**config.mk**
```make
export PLATFORM = ihp-sg13g2
export DESIGN_NAME = axi_lite_read_requester_flat
export DESIGN_NICKNAME = d
export VERILOG_FILES = /design/src/rtl/axi_lite_pkg.sv /design/src/rtl/axi_lite_read_requester_if.sv /design/src/rtl/axi_lite_watchdog.sv /design/src/rtl/axi_lite_read_requester.sv /design/src/flat_wrapper.sv
export SDC_FILE = /design/constraint.sdc
export NUM_CORES = 1
export LEC_CHECK = 0
export ABC_AREA = 1
export BUFFER_PORTS_ARGS = -buffer_cell sg13g2_buf_4
export CAP_MARGIN = 30
export CORE_MARGIN = 22
export CORE_UTILIZATION = 55
export DETAILED_ROUTE_END_ITERATION = 10
export PLACE_DENSITY_LB_ADDON = 0.25
export SYNTH_ARGS = -nofsm -noshare
export SYNTH_HDL_FRONTEND = slang
export SYNTH_SLANG_ARGS = --single-unit
```
**constraint.sdc**
```tcl
create_clock -name aclk -period 1.4 [get_ports aclk]
set_input_delay 0.14 -clock aclk [delete_from_list [all_inputs] [get_ports aclk]]
set_output_delay 0.14 -clock aclk [all_outputs]
set_load 0.05 [all_outputs]
```
**src/rtl/axi_lite_pkg.sv**
```systemverilog
// Shared AXI4-Lite definitions: response codes and the read requester's state encoding.
package axi_lite_pkg;

    localparam logic [1:0] RESP_OKAY   = 2'b00;
    localparam logic [1:0] RESP_EXOKAY = 2'b01;
    localparam logic [1:0] RESP_SLVERR = 2'b10;
    localparam logic [1:0] RESP_DECERR = 2'b11;

    typedef enum logic [2:0] {
        ST_IDLE  = 3'd0,
        ST_ADDR  = 3'd1,
        ST_DATA  = 3'd2,
        ST_RESP  = 3'd3,
        ST_FLUSH = 3'd4
    } rd_state_t;

endpackage

```
**src/rtl/axi_lite_read_requester_if.sv**
```systemverilog
// Command/response port plus AXI4-Lite AR/R channels of the read requester.
// The master modport is the requester's view; slave is the command source plus subordinate.
interface axi_lite_read_requester_if #(
    parameter int unsigned ADDRESS_SIZE = 32,
    parameter int unsigned DATA_SIZE    = 32
);
    logic [ADDRESS_SIZE-1:0] cmd_address;
    logic                    cmd_valid;
    logic                    cmd_ready;
    logic [DATA_SIZE-1:0]    rsp_data;
    logic [1:0]              rsp_resp;
    logic                    rsp_timeout;
    logic                    rsp_valid;
    logic                    rsp_ready;
    logic [ADDRESS_SIZE-1:0] m_araddr;
    logic                    m_arvalid;
    logic                    m_arready;
    logic [DATA_SIZE-1:0]    m_rdata;
    logic [1:0]              m_rresp;
    logic                    m_rvalid;
    logic                    m_rready;

    modport master (
        input  cmd_address, cmd_valid, rsp_ready, m_arready, m_rdata, m_rresp, m_rvalid,
        output cmd_ready, rsp_data, rsp_resp, rsp_timeout, rsp_valid, m_araddr, m_arvalid, m_rready
    );

    modport slave (
        output cmd_address, cmd_valid, rsp_ready, m_arready, m_rdata, m_rresp, m_rvalid,
        input  cmd_ready, rsp_data, rsp_resp, rsp_timeout, rsp_valid, m_araddr, m_arvalid, m_rready
    );

endinterface

```
**src/rtl/axi_lite_watchdog.sv**
```systemverilog
// Saturating cycle counter; o_expired marks the LIMIT-th enabled cycle since the last clear.
module axi_lite_watchdog #(
    parameter int unsigned LIMIT = 256
) (
    input  logic aclk,
    input  logic aresetn,
    input  logic i_clear,
    input  logic i_enable,
    output logic o_expired
);
    localparam int unsigned    CW   = (LIMIT > 0) ? $clog2(LIMIT + 1) : 1;
    localparam logic [CW-1:0]  LAST = CW'((LIMIT == 0) ? 0 : LIMIT - 1);
    localparam logic [CW-1:0]  SAT  = CW'(LIMIT);

    logic [CW-1:0] r_count;

    always_ff @(posedge aclk) begin
        if (!aresetn || i_clear) begin
            r_count <= '0;
        end else if (i_enable && (r_count != SAT)) begin
            r_count <= r_count + 1'b1;
        end
    end

    // LIMIT of zero disables the watchdog entirely
    assign o_expired = (LIMIT != 0) && i_enable && (r_count == LAST);

endmodule

```
**src/rtl/axi_lite_read_requester.sv**
```systemverilog
// Single-outstanding AXI4-Lite read initiator with watchdog; a timed-out transaction is
// still completed on the bus (FLUSH) so AR/R handshake rules are never broken.
module axi_lite_read_requester
    import axi_lite_pkg::*;
#(
    parameter int unsigned ADDRESS_SIZE   = 32,
    parameter int unsigned DATA_SIZE      = 32,
    parameter int unsigned TIMEOUT_CYCLES = 256
) (
    input  logic                        aclk,
    input  logic                        aresetn,
    axi_lite_read_requester_if.master   bus,
    output logic                        busy
);
    rd_state_t               r_state, w_state;
    logic                    r_cmd_ready, w_cmd_ready;
    logic [ADDRESS_SIZE-1:0] r_araddr, w_araddr;
    logic                    r_arvalid, w_arvalid;
    logic                    r_rready, w_rready;
    logic [DATA_SIZE-1:0]    r_rsp_data, w_rsp_data;
    logic [1:0]              r_rsp_resp, w_rsp_resp;
    logic                    r_rsp_timeout, w_rsp_timeout;
    logic                    r_rsp_valid, w_rsp_valid;
    logic                    r_busy, w_busy;
    logic                    r_pending, w_pending;
    logic                    r_ar_done, w_ar_done;
    logic                    w_ar_hs, w_r_hs, w_wd_clear, w_wd_enable, w_expired;

    assign w_ar_hs     = r_arvalid && bus.m_arready;
    assign w_r_hs      = r_rready && bus.m_rvalid;
    assign w_wd_enable = (r_state == ST_ADDR) || (r_state == ST_DATA);

    axi_lite_watchdog #(.LIMIT(TIMEOUT_CYCLES)) u_watchdog (
        .aclk      (aclk),
        .aresetn   (aresetn),
        .i_clear   (w_wd_clear),
        .i_enable  (w_wd_enable),
        .o_expired (w_expired)
    );

    always_comb begin
        w_state       = r_state;
        w_cmd_ready   = r_cmd_ready;
        w_araddr      = r_araddr;
        w_arvalid     = r_arvalid;
        w_rready      = r_rready;
        w_rsp_data    = r_rsp_data;
        w_rsp_resp    = r_rsp_resp;
        w_rsp_timeout = r_rsp_timeout;
        w_rsp_valid   = r_rsp_valid;
        w_pending     = r_pending;
        w_ar_done     = r_ar_done;
        w_wd_clear    = 1'b0;

        // AR completion is tracked independently of state so RESP/FLUSH can retire it
        if (w_ar_hs) begin
            w_arvalid = 1'b0;
            w_ar_done = 1'b1;
        end

        case (r_state)
            ST_IDLE: begin
                if (r_cmd_ready && bus.cmd_valid) begin
                    w_araddr    = bus.cmd_address;
                    w_arvalid   = 1'b1;
                    w_cmd_ready = 1'b0;
                    w_ar_done   = 1'b0;
                    w_pending   = 1'b0;
                    w_wd_clear  = 1'b1;
                    w_state     = ST_ADDR;
                end else begin
                    w_cmd_ready = 1'b1;
                end
            end
            ST_ADDR, ST_DATA: begin
                if (w_r_hs) begin
                    w_rready      = 1'b0;
                    w_rsp_data    = bus.m_rdata;
                    w_rsp_resp    = bus.m_rresp;
                    w_rsp_timeout = 1'b0;
                    w_rsp_valid   = 1'b1;
                    w_state       = ST_RESP;
                end else if (w_expired) begin
                    w_rready      = 1'b0;
                    w_rsp_data    = '0;
                    w_rsp_resp    = RESP_DECERR;
                    w_rsp_timeout = 1'b1;
                    w_rsp_valid   = 1'b1;
                    w_pending     = 1'b1;
                    w_state       = ST_RESP;
                end else if ((r_state == ST_ADDR) && w_ar_hs) begin
                    w_rready = 1'b1;
                    w_state  = ST_DATA;
                end
            end
            ST_RESP: begin
                if (r_rsp_valid && bus.rsp_ready) begin
                    w_rsp_valid = 1'b0;
                    if (r_pending) begin
                        w_state = ST_FLUSH;
                    end else begin
                        w_cmd_ready = 1'b1;
                        w_state     = ST_IDLE;
                    end
                end
            end
            ST_FLUSH: begin
                if (w_r_hs) begin
                    w_rready    = 1'b0;
                    w_pending   = 1'b0;
                    w_cmd_ready = 1'b1;
                    w_state     = ST_IDLE;
                end else if (r_ar_done) begin
                    w_rready = 1'b1;
                end
            end
            default: begin
                w_state = ST_IDLE;
            end
        endcase

        w_busy = (w_state != ST_IDLE);
    end

    always_ff @(posedge aclk) begin
        if (!aresetn) begin
            r_state       <= ST_IDLE;
            r_cmd_ready   <= 1'b0;
            r_araddr      <= '0;
            r_arvalid     <= 1'b0;
            r_rready      <= 1'b0;
            r_rsp_data    <= '0;
            r_rsp_resp    <= '0;
            r_rsp_timeout <= 1'b0;
            r_rsp_valid   <= 1'b0;
            r_busy        <= 1'b0;
            r_pending     <= 1'b0;
            r_ar_done     <= 1'b0;
        end else begin
            r_state       <= w_state;
            r_cmd_ready   <= w_cmd_ready;
            r_araddr      <= w_araddr;
            r_arvalid     <= w_arvalid;
            r_rready      <= w_rready;
            r_rsp_data    <= w_rsp_data;
            r_rsp_resp    <= w_rsp_resp;
            r_rsp_timeout <= w_rsp_timeout;
            r_rsp_valid   <= w_rsp_valid;
            r_busy        <= w_busy;
            r_pending     <= w_pending;
            r_ar_done     <= w_ar_done;
        end
    end

    assign bus.cmd_ready   = r_cmd_ready;
    assign bus.m_araddr    = r_araddr;
    assign bus.m_arvalid   = r_arvalid;
    assign bus.m_rready    = r_rready;
    assign bus.rsp_data    = r_rsp_data;
    assign bus.rsp_resp    = r_rsp_resp;
    assign bus.rsp_timeout = r_rsp_timeout;
    assign bus.rsp_valid   = r_rsp_valid;
    assign busy            = r_busy;

endmodule

```
**src/flat_wrapper.sv**
```systemverilog
// flat-port wrapper written by rule: the top's interface ports become plain ports
module axi_lite_read_requester_flat import axi_lite_pkg::*;
#(
    parameter int unsigned ADDRESS_SIZE   = 32,
    parameter int unsigned DATA_SIZE      = 32,
    parameter int unsigned TIMEOUT_CYCLES = 256
)
  (aclk, aresetn, busy, bus_cmd_address, bus_cmd_valid, bus_rsp_ready, bus_m_arready, bus_m_rdata, bus_m_rresp, bus_m_rvalid, bus_cmd_ready, bus_rsp_data, bus_rsp_resp, bus_rsp_timeout, bus_rsp_valid, bus_m_araddr, bus_m_arvalid, bus_m_rready);
  axi_lite_read_requester_if #(.ADDRESS_SIZE(ADDRESS_SIZE), .DATA_SIZE(DATA_SIZE)) bus_i ();
  input  logic aclk;
  input  logic aresetn;
  output logic busy;
  input wire logic [$bits(bus_i.cmd_address)-1:0] bus_cmd_address;
  input wire logic [$bits(bus_i.cmd_valid)-1:0] bus_cmd_valid;
  input wire logic [$bits(bus_i.rsp_ready)-1:0] bus_rsp_ready;
  input wire logic [$bits(bus_i.m_arready)-1:0] bus_m_arready;
  input wire logic [$bits(bus_i.m_rdata)-1:0] bus_m_rdata;
  input wire logic [$bits(bus_i.m_rresp)-1:0] bus_m_rresp;
  input wire logic [$bits(bus_i.m_rvalid)-1:0] bus_m_rvalid;
  output wire logic [$bits(bus_i.cmd_ready)-1:0] bus_cmd_ready;
  output wire logic [$bits(bus_i.rsp_data)-1:0] bus_rsp_data;
  output wire logic [$bits(bus_i.rsp_resp)-1:0] bus_rsp_resp;
  output wire logic [$bits(bus_i.rsp_timeout)-1:0] bus_rsp_timeout;
  output wire logic [$bits(bus_i.rsp_valid)-1:0] bus_rsp_valid;
  output wire logic [$bits(bus_i.m_araddr)-1:0] bus_m_araddr;
  output wire logic [$bits(bus_i.m_arvalid)-1:0] bus_m_arvalid;
  output wire logic [$bits(bus_i.m_rready)-1:0] bus_m_rready;
  assign bus_i.cmd_address = bus_cmd_address;
  assign bus_i.cmd_valid = bus_cmd_valid;
  assign bus_i.rsp_ready = bus_rsp_ready;
  assign bus_i.m_arready = bus_m_arready;
  assign bus_i.m_rdata = bus_m_rdata;
  assign bus_i.m_rresp = bus_m_rresp;
  assign bus_i.m_rvalid = bus_m_rvalid;
  assign bus_cmd_ready = bus_i.cmd_ready;
  assign bus_rsp_data = bus_i.rsp_data;
  assign bus_rsp_resp = bus_i.rsp_resp;
  assign bus_rsp_timeout = bus_i.rsp_timeout;
  assign bus_rsp_valid = bus_i.rsp_valid;
  assign bus_m_araddr = bus_i.m_araddr;
  assign bus_m_arvalid = bus_i.m_arvalid;
  assign bus_m_rready = bus_i.m_rready;
  axi_lite_read_requester #(.ADDRESS_SIZE(ADDRESS_SIZE), .DATA_SIZE(DATA_SIZE), .TIMEOUT_CYCLES(TIMEOUT_CYCLES)) u_core (.aclk(aclk), .aresetn(aresetn), .bus(bus_i), .busy(busy));
endmodule
```
==> results of run 1 <==
[routing by layer]
layer | track usage [%] | up-vias | part of all wire, %
Metal5 | 0 | - | 0
Metal4 | 1.039 | 0 | 7.3
Metal3 | 14.97 | 233 | 37
Metal2 | 32.41 | 2128 | 56
Metal1 | - | 2111 | -
[worst max path at each step]
stage | from | to | slack, ns | cells after the start
finish | u_core.r_state[1] | u_core.bus.rsp_data[21] | 0.07 | 8
detailed placement | u_core.u_watchdog.r_count[7] | u_core.bus.rsp_data[2] | 0.13 | 7
global route | u_core.r_state[1] | u_core.bus.rsp_data[16] | 0.002 | 8
global placement | u_core.u_watchdog.r_count[7] | u_core.bus.rsp_data[30] | 0.21 | 7
floorplan | u_core.bus.cmd_ready | u_core.bus.m_araddr[0] | 0.37 | 6
CTS | u_core.u_watchdog.r_count[6] | u_core.bus.rsp_data[25] | 0.12 | 7
[kinds of logic after synthesis]
kind of cell | Yosys count | synth area share [%]
xor gates and xnor gates | 1 | 0.2008
and+or+nand+nor | 155 | 17.55
buffers and inverters | 87 | 8.986
AOI/OAI and AO/OA | 118 | 14.88
other | 1 | 0.1004
DFF | 86 | 58.28
[area by class of cell]
class                   count  share of cell area, %
clock buffers              17                  3.423
multi-input cells         274                  20.67
clock inverters            10                 0.4754
repair buffers            252                  30.27
inverters                  60                  2.916
tie cells                  86                  5.452
flip-flops and latches     86                  36.80
[power by group through the flow]
stage	registers [mW]	clock network (mW)	logic (mW)
2_1_floorplan	3.67	0	0.191
3_3_place_gp	3.53	0	0.591
3_5_place_dp	3.53	0	0.603
4_1_cts	3.50	1.54	0.719
5_1_grt	3.50	1.65	0.810
6_report	3.50	1.55	0.767
[layout by cell type, fill, tap and decap left out, types with 11 or more instances in the layout]
| master | instances |
|---|---|
| dfrbpq_1 | 86 |
| nor3_1 | 11 |
| nand3_1 | 40 |
| buf_8 | 16 |
| a21oi_1 | 79 |
| buf_1 | 38 |
| nor2_1 | 22 |
| inv_1 | 66 |
| dlygate4sd3_1 | 64 |
| nand2_1 | 66 |
| o21ai_1 | 38 |
| tiehi | 86 |
| buf_4 | 145 |
[sequential cells by signal, indices dropped and copies added, names as in the netlist, 2 cells and up]
| register | count |
|---|---|
| u_core.bus.m_araddr | 32 |
| u_core.r_state | 3 |
| u_core.bus.rsp_data | 32 |
| u_core.bus.rsp_resp | 2 |
| u_core.u_watchdog.r_count | 9 |
[per-stage QoR]
step                      worst slack [ns]  area, um^2  hold slack, ns  std cells
after floorplan                     0.3711        7845          0.2395        533
after global placement              0.2101        9912          0.2882        691
after detailed placement            0.1277        9912          0.2892        691
after CTS                           0.1192       11400        0.001339        782
after global routing              0.002251       11450        0.009610        785
final                              0.07277       11450         0.01295        785
[worst min-delay path, cell delays in order]
cell and delay [ns]:
buf_4 0.06, nand2_1 0.03, a21oi_1 0.08
[what timing repair did]
| action | CTS | global route |
|---|---|---|
| setup buffers | 0 | 3 |
| setup endpoints to repair | 0 | 13 |
| hold endpoints to repair | 63 | 0 |
| gates resized for setup | 0 | 6 |
| hold buffers | 64 | 0 |
==> summary.md, run 1 <==
| Metric | Value |
|---|---|
| Switching share of power | `19.45%` |
| Clock Tree Buf Depth | `2` |
| Worst r2r dst | `u_core.bus.rsp_data[21]` |
| Share of cells above drive strength 1 | `22.68%` |
| N_taps | `0` |
| Setup crit start kind | `register` |
| Buffers on Ports | `143` |
| Mapped Cells | `448` |
| Post-synth top flop | `dfrbpq_1` |
| Top cells by count, synth | `86 x dfrbpq_1, 79 x a21oi_1, 66 x nand2_1, 56 x inv_1, 40 x nand3_1` |
| Reg power frac | `60.2%` |
| Top cell type's share of synthesized area | `58.28%` |
| Worst Max-Slew Pin Slew | `0.2197 ns` |
| Yosys reg bits | `86` |
| Pleak | `218.0 nW` |
| Worst path buffer plus inverter count | `2` |
| Status | `complete, but fails checks` |
| Largest stage delay on the critical path | `0.21 ns` |
| Clock power share | `26.6%` |
| Crit. End Element | `register` |
| Slew Limit Fails | `0` |
| Post-synthesis sequential area ratio | `58.28%` |
| Switching pwr | `1.132 mW` |
| FMAX | `753.4 MHz` |
| Synthesized area | `7229 um^2` |
| RSZ-0062 raised after global routing | `false` |
| Reg2reg setup slack | `0.07 ns` |
| Root Driver | `buf_4` |
| Sequential cell area | `4213 um^2` |
| CTS Buf Count | `17` |
| Critical path class | `register to register` |
| Most frequent cell after synthesis | `dfrbpq_1` |
| Fillers | `345` |
| Syn avg cell area | `16.14 um^2` |
| Reg-to-reg critical path startpoint | `u_core.r_state[1]` |
| Reg clk slew, reported paths | `0.04 ns` |
| Final GP Congestion | `0.5627` |
| Die X | `158.6 um` |
| Max IR drop VDD | `0.006465 V` |
| DR iter-0 viols | `360` |
| Metal4 WL post-DR | `1580 um` |
| Crit path max-delay family | `simple AND/OR/NAND/NOR gates` |
| Remaining Overflow, GRT | `0` |
| Largest net degree at the start of global routing | `17` |
| Placeable Area | `12950 um^2` |
| Worst hold path class | `primary input to register` |
| Data arrival time of the critical path | `1.53 ns` |
| Synthesis-to-layout area growth | `58.38%` |
| Remaining DRCs | `0` |
| Final min period | `1.327 ns` |
| Netlist cell types | `22` |
| 1st-pass router iterations | `4` |
| Hold path start | `bus_m_rdata[27]` |
| N_diodes | `0` |
| I/O pins | `144` |
| FP Rows | `30` |
| Logic pwr share | `13.2%` |
| Footprint of the multi-input gates | `2366 um^2` |
| Metal2 WL | `12070 um` |
| Routed Antenna Nets | `0` |
| Final Setup Violations | `0` |
| H-tree Lvls | `4` |
| DIE AREA | `25170 um^2` |
| R2R depth | `8` |
| Initial antenna violation count | `0` |
| CP Max Fanout | `8` |
| Relative slew slack | `91.24%` |
| Failing checks | `fanout limit` |
| WL Metal3 | `8081 um` |
| Worst skew pair latency | `0.34 ns` |
| WHS Path Cells | `3` |
| Skew final | `0.007707 ns` |
| Setup TNS | `0 ns` |
| Max cap viols | `0` |
| Worst Hold Endpoint | `u_core.bus.rsp_data[27]` |
| Final net count | `849` |
| Power Internal | `4.687 mW` |
| Vias | `4472` |
| Slowest cell on crit path | `dfrbpq_1` |
| First-pass GRT wire length | `32700 um` |
| PwrDens | `508.2 nW/um^2` |
| Vias per cell | `5.697` |
| TritonCTS Sinks | `86` |
| Power, Total | `5.819 mW` |
| CTS tree | `done` |
| Post-DP HPWL | `13250 um` |
| Gr usage total | `11.53%` |
| Starting Density | `55.80%` |
| Wire length per cell | `27.69 um` |
| Yosys top cell by area | `dfrbpq_1` |
| Fin util | `88.38%` |
| Synth area leaders | `dfrbpq_1 58%, a21oi_1 9.9%, nand2_1 6.6%` |
| Crit-path cells | `nand2_1 -> nand2_1 -> nor2_2 -> nand3_1 -> buf_1 -> buf_1 -> nand3_1 -> a21oi_1` |
| Yosys warns | `1` |
| Pins over their fanout limit | `1` |
| Data required, critical path | `1.61 ns` |
| Final Hold Fails | `0` |
| Die Height | `158.6 um` |
| Tcrit/Tclk final | `94.80%` |
| Drt total wl | `21730 um` |
| Vias in the first global route | `4482` |
No activity file was read; power rests on OpenSTA's default activity.
==> run 2, diff against run 1 <==
--- a/config.mk
+++ b/config.mk
@@ -6,11 +6,11 @@
 export NUM_CORES = 1
 export LEC_CHECK = 0
 export ABC_AREA = 1
-export BUFFER_PORTS_ARGS = -buffer_cell sg13g2_buf_4
 export CAP_MARGIN = 30
 export CORE_MARGIN = 22
-export CORE_UTILIZATION = 55
+export CORE_UTILIZATION = 58
 export DETAILED_ROUTE_END_ITERATION = 10
+export DONT_BUFFER_PORTS = 1
 export PLACE_DENSITY_LB_ADDON = 0.25
 export SYNTH_ARGS = -nofsm -noshare
 export SYNTH_HDL_FRONTEND = slang
==> run 2 against run 1 <==
  * The run still ends with fanout limit unresolved
  * Clock-buffer cell count unchanged
  * Sequential power increased by 4%
  * Setup slack improved by 0.041 ns
  * Largest cell class unchanged
  * Largest power group unchanged
==> summary.md, run 2 (synthesis gave the netlist of run 1 again) <==
| Metric | Value |
|---|---|
| Status | `complete, but fails checks (unchanged)` |
| R2R depth | `7 (was 8)` |
| Skew final | `0.003787 ns (was 0.007707 ns)` |
| Worst r2r dst | `u_core.busy (was u_core.bus.rsp_data[21])` |
| FMAX | `777.3 MHz (was 753.4 MHz)` |
| Initial antenna violation count | `0 (unchanged)` |
| Remaining Overflow, GRT | `0 (unchanged)` |
| Worst hold path class | `primary input to register (unchanged)` |
| Final Setup Violations | `0 (unchanged)` |
| N_taps | `0 (unchanged)` |
| Final min period | `1.286 ns (was 1.327 ns)` |
| Worst Hold Endpoint | `u_core.bus.rsp_valid (was u_core.bus.rsp_data[27])` |
| Final Hold Fails | `0 (unchanged)` |
| Metal4 WL post-DR | `880 um (was 1580 um)` |
| Crit. End Element | `register (unchanged)` |
| Setup TNS | `0 ns (unchanged)` |
| CTS tree | `done (unchanged)` |
| DR iter-0 viols | `231 (was 360)` |
| Most frequent cells in the layout | `86 x dfrbpq_1, 86 x tiehi, 79 x a21oi_1, 70 x dlygate4sd3_1 (was 145 x buf_4, 86 x dfrbpq_1, 86 x tiehi, 79 x a21oi_1)` |
| Reg2reg setup slack | `0.11 ns (was 0.07 ns)` |
| Root Driver | `buf_4 (unchanged)` |
| N_diodes | `0 (unchanged)` |
| Die Height | `155.6 um (was 158.6 um)` |
| Worst skew pair latency | `0.33 ns (was 0.34 ns)` |
| Starting Density | `59.22% (was 55.80%)` |
| Vias in the first global route | `3495 (was 4482)` |
| Setup crit start kind | `register (unchanged)` |
| Reg-to-reg critical path startpoint | `u_core.r_state[1] (unchanged)` |
| Gr usage total | `9.428% (was 11.53%)` |
| Max IR drop VDD | `0.008271 V (was 0.006465 V)` |
| Share of cells above drive strength 1 | `5.247% (was 22.68%)` |
| TritonCTS Sinks | `86 (unchanged)` |
| H-tree Lvls | `4 (unchanged)` |
| WHS Path Cells | `4 (was 3)` |
| I/O pins | `144 (unchanged)` |
| Footprint of the multi-input gates | `2359 um^2 (was 2366 um^2)` |
| Max cap viols | `0 (unchanged)` |
| Drt total wl | `17100 um (was 21730 um)` |
| Hold path start | `bus_rsp_ready (was bus_m_rdata[27])` |
| Largest net degree at the start of global routing | `41 (was 17)` |
| FP Rows | `29 (was 30)` |
| Wire length per cell | `26.39 um (was 27.69 um)` |
| Power, Total | `5.539 mW (was 5.819 mW)` |
| Relative slew slack | `69.67% (was 91.24%)` |
| CTS Buf Count | `17 (unchanged)` |
| Critical path class | `register to register (unchanged)` |
| CP Max Fanout | `4 (was 8)` |
| Tcrit/Tclk final | `91.89% (was 94.80%)` |
| Worst Max-Slew Pin Slew | `0.7606 ns (was 0.2197 ns)` |
| WL Metal3 | `6849 um (was 8081 um)` |
| Data arrival time of the critical path | `1.50 ns (was 1.53 ns)` |
| Slew Limit Fails | `0 (unchanged)` |
| Data required, critical path | `1.61 ns (about the same)` |
| 1st-pass router iterations | `4 (unchanged)` |
| DIE AREA | `24220 um^2 (was 25170 um^2)` |
| Vias | `3630 (was 4472)` |
| First-pass GRT wire length | `25050 um (was 32700 um)` |
| Pins over their fanout limit | `2 (was 1)` |
| Placeable Area | `12210 um^2 (was 12950 um^2)` |
| Pleak | `242.7 nW (was 218.0 nW)` |
| Fillers | `456 (was 345)` |
| Final net count | `712 (was 849)` |
| Sequential cell area | `4213 um^2 (unchanged)` |
| Buffers on Ports | `0 (was 143)` |
| Vias per cell | `5.602 (was 5.697)` |
| Final GP Congestion | `0.5945 (was 0.5627)` |
| PwrDens | `584.1 nW/um^2 (was 508.2 nW/um^2)` |
| Reg clk slew, reported paths | `0.03 ns (was 0.04 ns)` |
| Routed Antenna Nets | `0 (unchanged)` |
| Synthesis-to-layout area growth | `31.20% (was 58.38%)` |
| Remaining DRCs | `0 (unchanged)` |
| Die X | `155.6 um (was 158.6 um)` |
| Post-DP HPWL | `11880 um (was 13250 um)` |
| Metal2 WL | `9329 um (was 12070 um)` |
| Failing checks | `fanout limit (unchanged)` |
| Clock Tree Buf Depth | `2 (unchanged)` |
==> run 2: cell count changes in the layout (fill, tap and decap cells not counted), sizes merged <==
cell | previous run | this run
buf | 205 | 62
dlygate4sd3 | 64 | 70
==> run 2: power by group <==
group / internal, mW / switching, mW
Clock: 0.882 / 0.616
Sequential: 3.46 / 0.196
Combinational: 0.183 / 0.207
Total: 4.52 / 1.02
==> run 2: routing by layer <==
layer	GRT usage [%]	up-vias	share of wire (%)
Metal3	13.48	130	40
Metal5	0	-	0.23
Metal2	25.72	1656	55
Metal1	-	1840	-
Metal4	0.03824	4	5.1
==> run 2: final cells by class <==
| cell class | instances | share of cell area, % |
|---|---|---|
| tie cells | 86 | 6.581 |
| repair buffers | 115 | 15.90 |
| clock buffers | 17 | 4.132 |
| multi-input cells | 274 | 24.87 |
| clock inverters | 10 | 0.5739 |
| flip-flops and latches | 86 | 44.42 |
| inverters | 60 | 3.520 |
==> run 2: worst max path at each step <==
stage                              endpoint  slack [ns]  cells after the start                          from
floorplan            u_core.bus.m_araddr[0]        0.37                      6          u_core.bus.cmd_ready
detailed placement  u_core.bus.m_araddr[17]        0.03                      8             u_core.r_state[1]
CTS                 u_core.bus.m_araddr[17]        0.01                      8             u_core.r_state[1]
global route        u_core.bus.rsp_data[14]      -0.009                      8             u_core.r_state[1]
global placement    u_core.bus.rsp_data[13]        0.25                      6  u_core.u_watchdog.r_count[6]
finish                          u_core.busy        0.11                      7             u_core.r_state[1]
==> run 2: timing repair <==
action | in CTS | in global routing
gates resized for setup | 0 | 2
hold endpoints to repair | 74 | 39
endpoints found under the setup margin | 0 | 10
hold buffers | 63 | 7
setup buffers | 0 | 2
==> run 2: through the flow <==
| step | utilization [%] | cells | hold WS, ns | area, um^2 | setup WS, ns |
|---|---|---|---|---|---|
| 2_1_floorplan | - | 533 | 0.2395 | 7845 | 0.3711 |
| 3_3_place_gp | 64.40 | 547 | 0.2402 | 7862 | 0.2544 |
| 3_5_place_dp | 64.52 | 549 | 0.2443 | 7876 | 0.03497 |
| 4_1_cts | 76.61 | 639 | -0.1113 | 9351 | 0.01077 |
| 5_1_grt | 77.69 | 648 | 0.1099 | 9484 | -0.009312 |
| 6_report | 77.69 | 648 | 0.1031 | 9484 | 0.1135 |
==> run 2: worst max-delay path: stages, from the launching register on <==
cell and delay [ns]:
dfrbpq_1 0.22, nand2_1 0.09, nor2_1 0.14, nand2b_1 0.11, o21ai_1 0.11, nand2_1 0.06
dlygate4sd3_1 0.40, nand3_1 0.05
==> run 3, diff against run 2 <==
--- a/config.mk
+++ b/config.mk
@@ -8,7 +8,7 @@
 export ABC_AREA = 1
 export CAP_MARGIN = 30
 export CORE_MARGIN = 22
-export CORE_UTILIZATION = 58
+export CORE_UTILIZATION = 40
 export DETAILED_ROUTE_END_ITERATION = 10
 export DONT_BUFFER_PORTS = 1
 export PLACE_DENSITY_LB_ADDON = 0.25
==> run 3 against run 2 <==
  * The run still ends with fanout limit unresolved
  * Register-to-register slack got worse by 0.02 ns
  * Clock-buffer cell count did not move
  * Sequential share of layout area fell by 0.55 points
  * Design area rose by 1.2%
  * Sequential power barely moved
  * Via count fell by 5.1%
  * Non-clock buffer count rose by 5
  * Final cell count rose by 0.77%
  * Hold slack got worse by 0.021 ns
  * Critical path type unchanged
  * Critical endpoint is now u_core.r_state[1]
  * Largest cell class unchanged
  * Largest power group unchanged
==> summary.md, run 3 (synthesis gave the netlist of run 1 again) <==
| Metric | Value |
|---|---|
| Status | `complete, but fails checks (unchanged)` |
| Failing checks | `fanout limit (unchanged)` |
| Die Height | `178.4 um (was 155.6 um)` |
| Buffers on Ports | `0 (unchanged)` |
| Final net count | `717 (was 712)` |
| Final worst setup slack | `0.09294 ns (was 0.1135 ns)` |
| H-tree Lvls | `4 (unchanged)` |
| Remaining Overflow, GRT | `0 (unchanged)` |
| Post-DP HPWL | `12160 um (was 11880 um)` |
| Max IR drop VDD | `0.007548 V (was 0.008271 V)` |
| Switching pwr | `1.044 mW (was 1.018 mW)` |
| CTS Buf Count | `17 (unchanged)` |
| N_diodes | `0 (unchanged)` |
| Tcrit/Tclk final | `93.36% (was 91.89%)` |
| RSZ-0062 raised after global routing | `false` |
| R2R depth | `8 (was 7)` |
| CP Max Fanout | `4 (unchanged)` |
| Worst hold path class | `primary input to register (unchanged)` |
| Remaining DRCs | `0 (unchanged)` |
| Clock Tree Buf Depth | `2 (unchanged)` |
| Critical path class | `register to register (unchanged)` |
| Setup crit start kind | `register (unchanged)` |
| Worst Setup SP | `u_core.u_watchdog.r_count[6] (was u_core.r_state[1])` |
| PwrDens | `580.6 nW/um^2 (was 584.1 nW/um^2)` |
| I/O pins | `144 (unchanged)` |
| FMAX | `765.1 MHz (was 777.3 MHz)` |
| N_taps | `0 (unchanged)` |
| Slew Limit Fails | `0 (unchanged)` |
| Reg power frac | `65.5% (was 65.9%)` |
| Switching share of power | `18.72% (was 18.38%)` |
| Reg2reg setup slack | `0.09 ns (was 0.11 ns)` |
| Worst r2r dst | `u_core.r_state[1] (was u_core.busy)` |
| Most frequent cells in the layout | `86 x dfrbpq_1, 86 x tiehi, 79 x a21oi_1, 73 x dlygate4sd3_1, 66 x inv_1 (was 86 x dfrbpq_1, 86 x tiehi, 79 x a21oi_1, 70 x dlygate4sd3_1)` |
| Crit. End Element | `register (unchanged)` |
| Power Internal | `4.530 mW (was 4.521 mW)` |
| Reg clk slew, reported paths | `0.03 ns (about the same)` |
| Reg-to-reg critical path startpoint | `u_core.u_watchdog.r_count[6] (was u_core.r_state[1])` |
| Pins over their fanout limit | `1 (was 2)` |
| Logic pwr share | `7.0% (about the same)` |
| Vias in the first global route | `3504 (was 3495)` |
| Clock power share | `27.5% (was 27.0%)` |
| Data arrival time of the critical path | `1.52 ns (was 1.50 ns)` |
| Drt total wl | `16890 um (was 17100 um)` |
| Starting Density | `40.80% (was 59.22%)` |
| Placeable Area | `17720 um^2 (was 12210 um^2)` |
| Gr usage total | `7.155% (was 9.428%)` |
| Vias per cell | `5.274 (was 5.602)` |
| Final GP Congestion | `0.5624 (was 0.5945)` |
| Pre-CTS setup slack | `0.1289 ns (was 0.03497 ns)` |
| Final Hold Fails | `0 (unchanged)` |
| Worst skew pair latency | `0.33 ns (about the same)` |
| Root Driver | `buf_4 (unchanged)` |
| WL Metal3 | `7064 um (was 6849 um)` |
| Vias | `3444 (was 3630)` |
| Routed Antenna Nets | `0 (unchanged)` |
| Max cap viols | `0 (unchanged)` |
| First-pass GRT wire length | `24850 um (was 25050 um)` |
| Setup TNS | `0 ns (unchanged)` |
| Data required, critical path | `1.61 ns (about the same)` |
| Worst setup path endpoint | `u_core.r_state[1] (was u_core.busy)` |
| Wire length per cell | `25.86 um (was 26.39 um)` |
| Final Setup Violations | `0 (unchanged)` |
| DIE AREA | `31840 um^2 (was 24220 um^2)` |
| 1st-pass router iterations | `4 (unchanged)` |
| DR iter-0 viols | `126 (was 231)` |
| Metal4 WL post-DR | `254 um (was 880 um)` |
| Share of cells above drive strength 1 | `5.819% (was 5.247%)` |
| Power, Total | `5.575 mW (was 5.539 mW)` |
| Dpl cells | `546 (was 549)` |
| Fin util | `54.19% (was 77.69%)` |
| CTS tree | `done (unchanged)` |
| FP Rows | `35 (was 29)` |
| Metal2 WL | `9568 um (was 9329 um)` |
| Synthesis-to-layout area growth | `32.83% (was 31.20%)` |
| TritonCTS Sinks | `86 (unchanged)` |
| Hold path start | `bus_cmd_valid (was bus_rsp_ready)` |
| Initial antenna violation count | `0 (unchanged)` |
| Die X | `178.4 um (was 155.6 um)` |
| Relative slew slack | `88.79% (was 69.67%)` |
| Pleak | `568.2 nW (was 242.7 nW)` |
| Final min period | `1.307 ns (was 1.286 ns)` |
| Worst Max-Slew Pin Slew | `0.2810 ns (was 0.7606 ns)` |
| Skew final | `0.005670 ns (was 0.003787 ns)` |
| Largest net degree at the start of global routing | `38 (was 41)` |
| Finished Layout Cells | `653 (was 648)` |
[run 3: changes by cell type in the layout (fill, tap and decap cells not counted), moves of 3 or more]
cell and change:
buf_1 +4, buf_2 -3, buf_8 +3, dlygate4sd3_1 +3
[run 3: power by group through the flow]
stage	sequential, mW	combinational (mW)	clock [mW]
global route	3.66	0.434	1.67
CTS	3.65	0.378	1.58
detailed placement	3.69	0.242	0
floorplan	3.67	0.191	0
finish	3.65	0.392	1.53
global placement	3.69	0.237	0
[run 3: layer usage]
metal | GRT usage, % | share of wire (%) | vias to the layer above
Metal2 | 18.38 | 57 | 1540
Metal4 | 0 | 1.5 | 0
Metal3 | 11.10 | 42 | 58
Metal1 | - | - | 1846
Metal5 | 0 | 0 | -
[run 3: area by class of cell]
class,instances,area (um^2)
clock buffer,17,391.9
clock inverter,10,54.43
fill,962,8116
inverter,60,333.9
multi-input combinational,274,2384
sequential,86,4213
tie,86,624.2
timing repair buffer,120,1600
[run 3: per-stage QoR]
| stage | area (um^2) | hold WS [ns] |
|---|---|---|
| 3_3_place_gp | 7887 | 0.2402 |
| 4_1_cts | 9526 | 0.07233 |
| 6_report | 9602 | 0.08183 |
| 5_1_grt | 9602 | 0.06729 |
| 2_1_floorplan | 7845 | 0.2395 |
| 3_5_place_dp | 7887 | 0.2431 |
[run 3: worst max-delay path: stages (launching register included)]
cell	delay, ns
dfrbpq_1	0.21
inv_1	0.08
nor3_2	0.15
nor2b_2	0.16
a21oi_1	0.07
nand2_1	0.04
nand2_1	0.08
inv_1	0.04
dlygate4sd3_1	0.36
[run 3: repair_timing]
action,in CTS,in global routing
setup endpoints to repair,0,8
hold buffers,73,0
setup buffers,0,0
hold endpoints to repair,74,0
gates resized for setup,0,6
[run 3: worst min-delay path by stage]
stage / to / slack [ns] / depth (start not counted)
2_1_floorplan: u_core.bus.m_araddr[15] / 0.24 / 2
3_3_place_gp: u_core.bus.m_araddr[1] / 0.24 / 2
3_5_place_dp: u_core.bus.m_araddr[7] / 0.24 / 2
4_1_cts: u_core.bus.m_arvalid / 0.07 / 4
5_1_grt: u_core.bus.m_arvalid / 0.07 / 4
6_report: u_core.bus.m_arvalid / 0.08 / 4
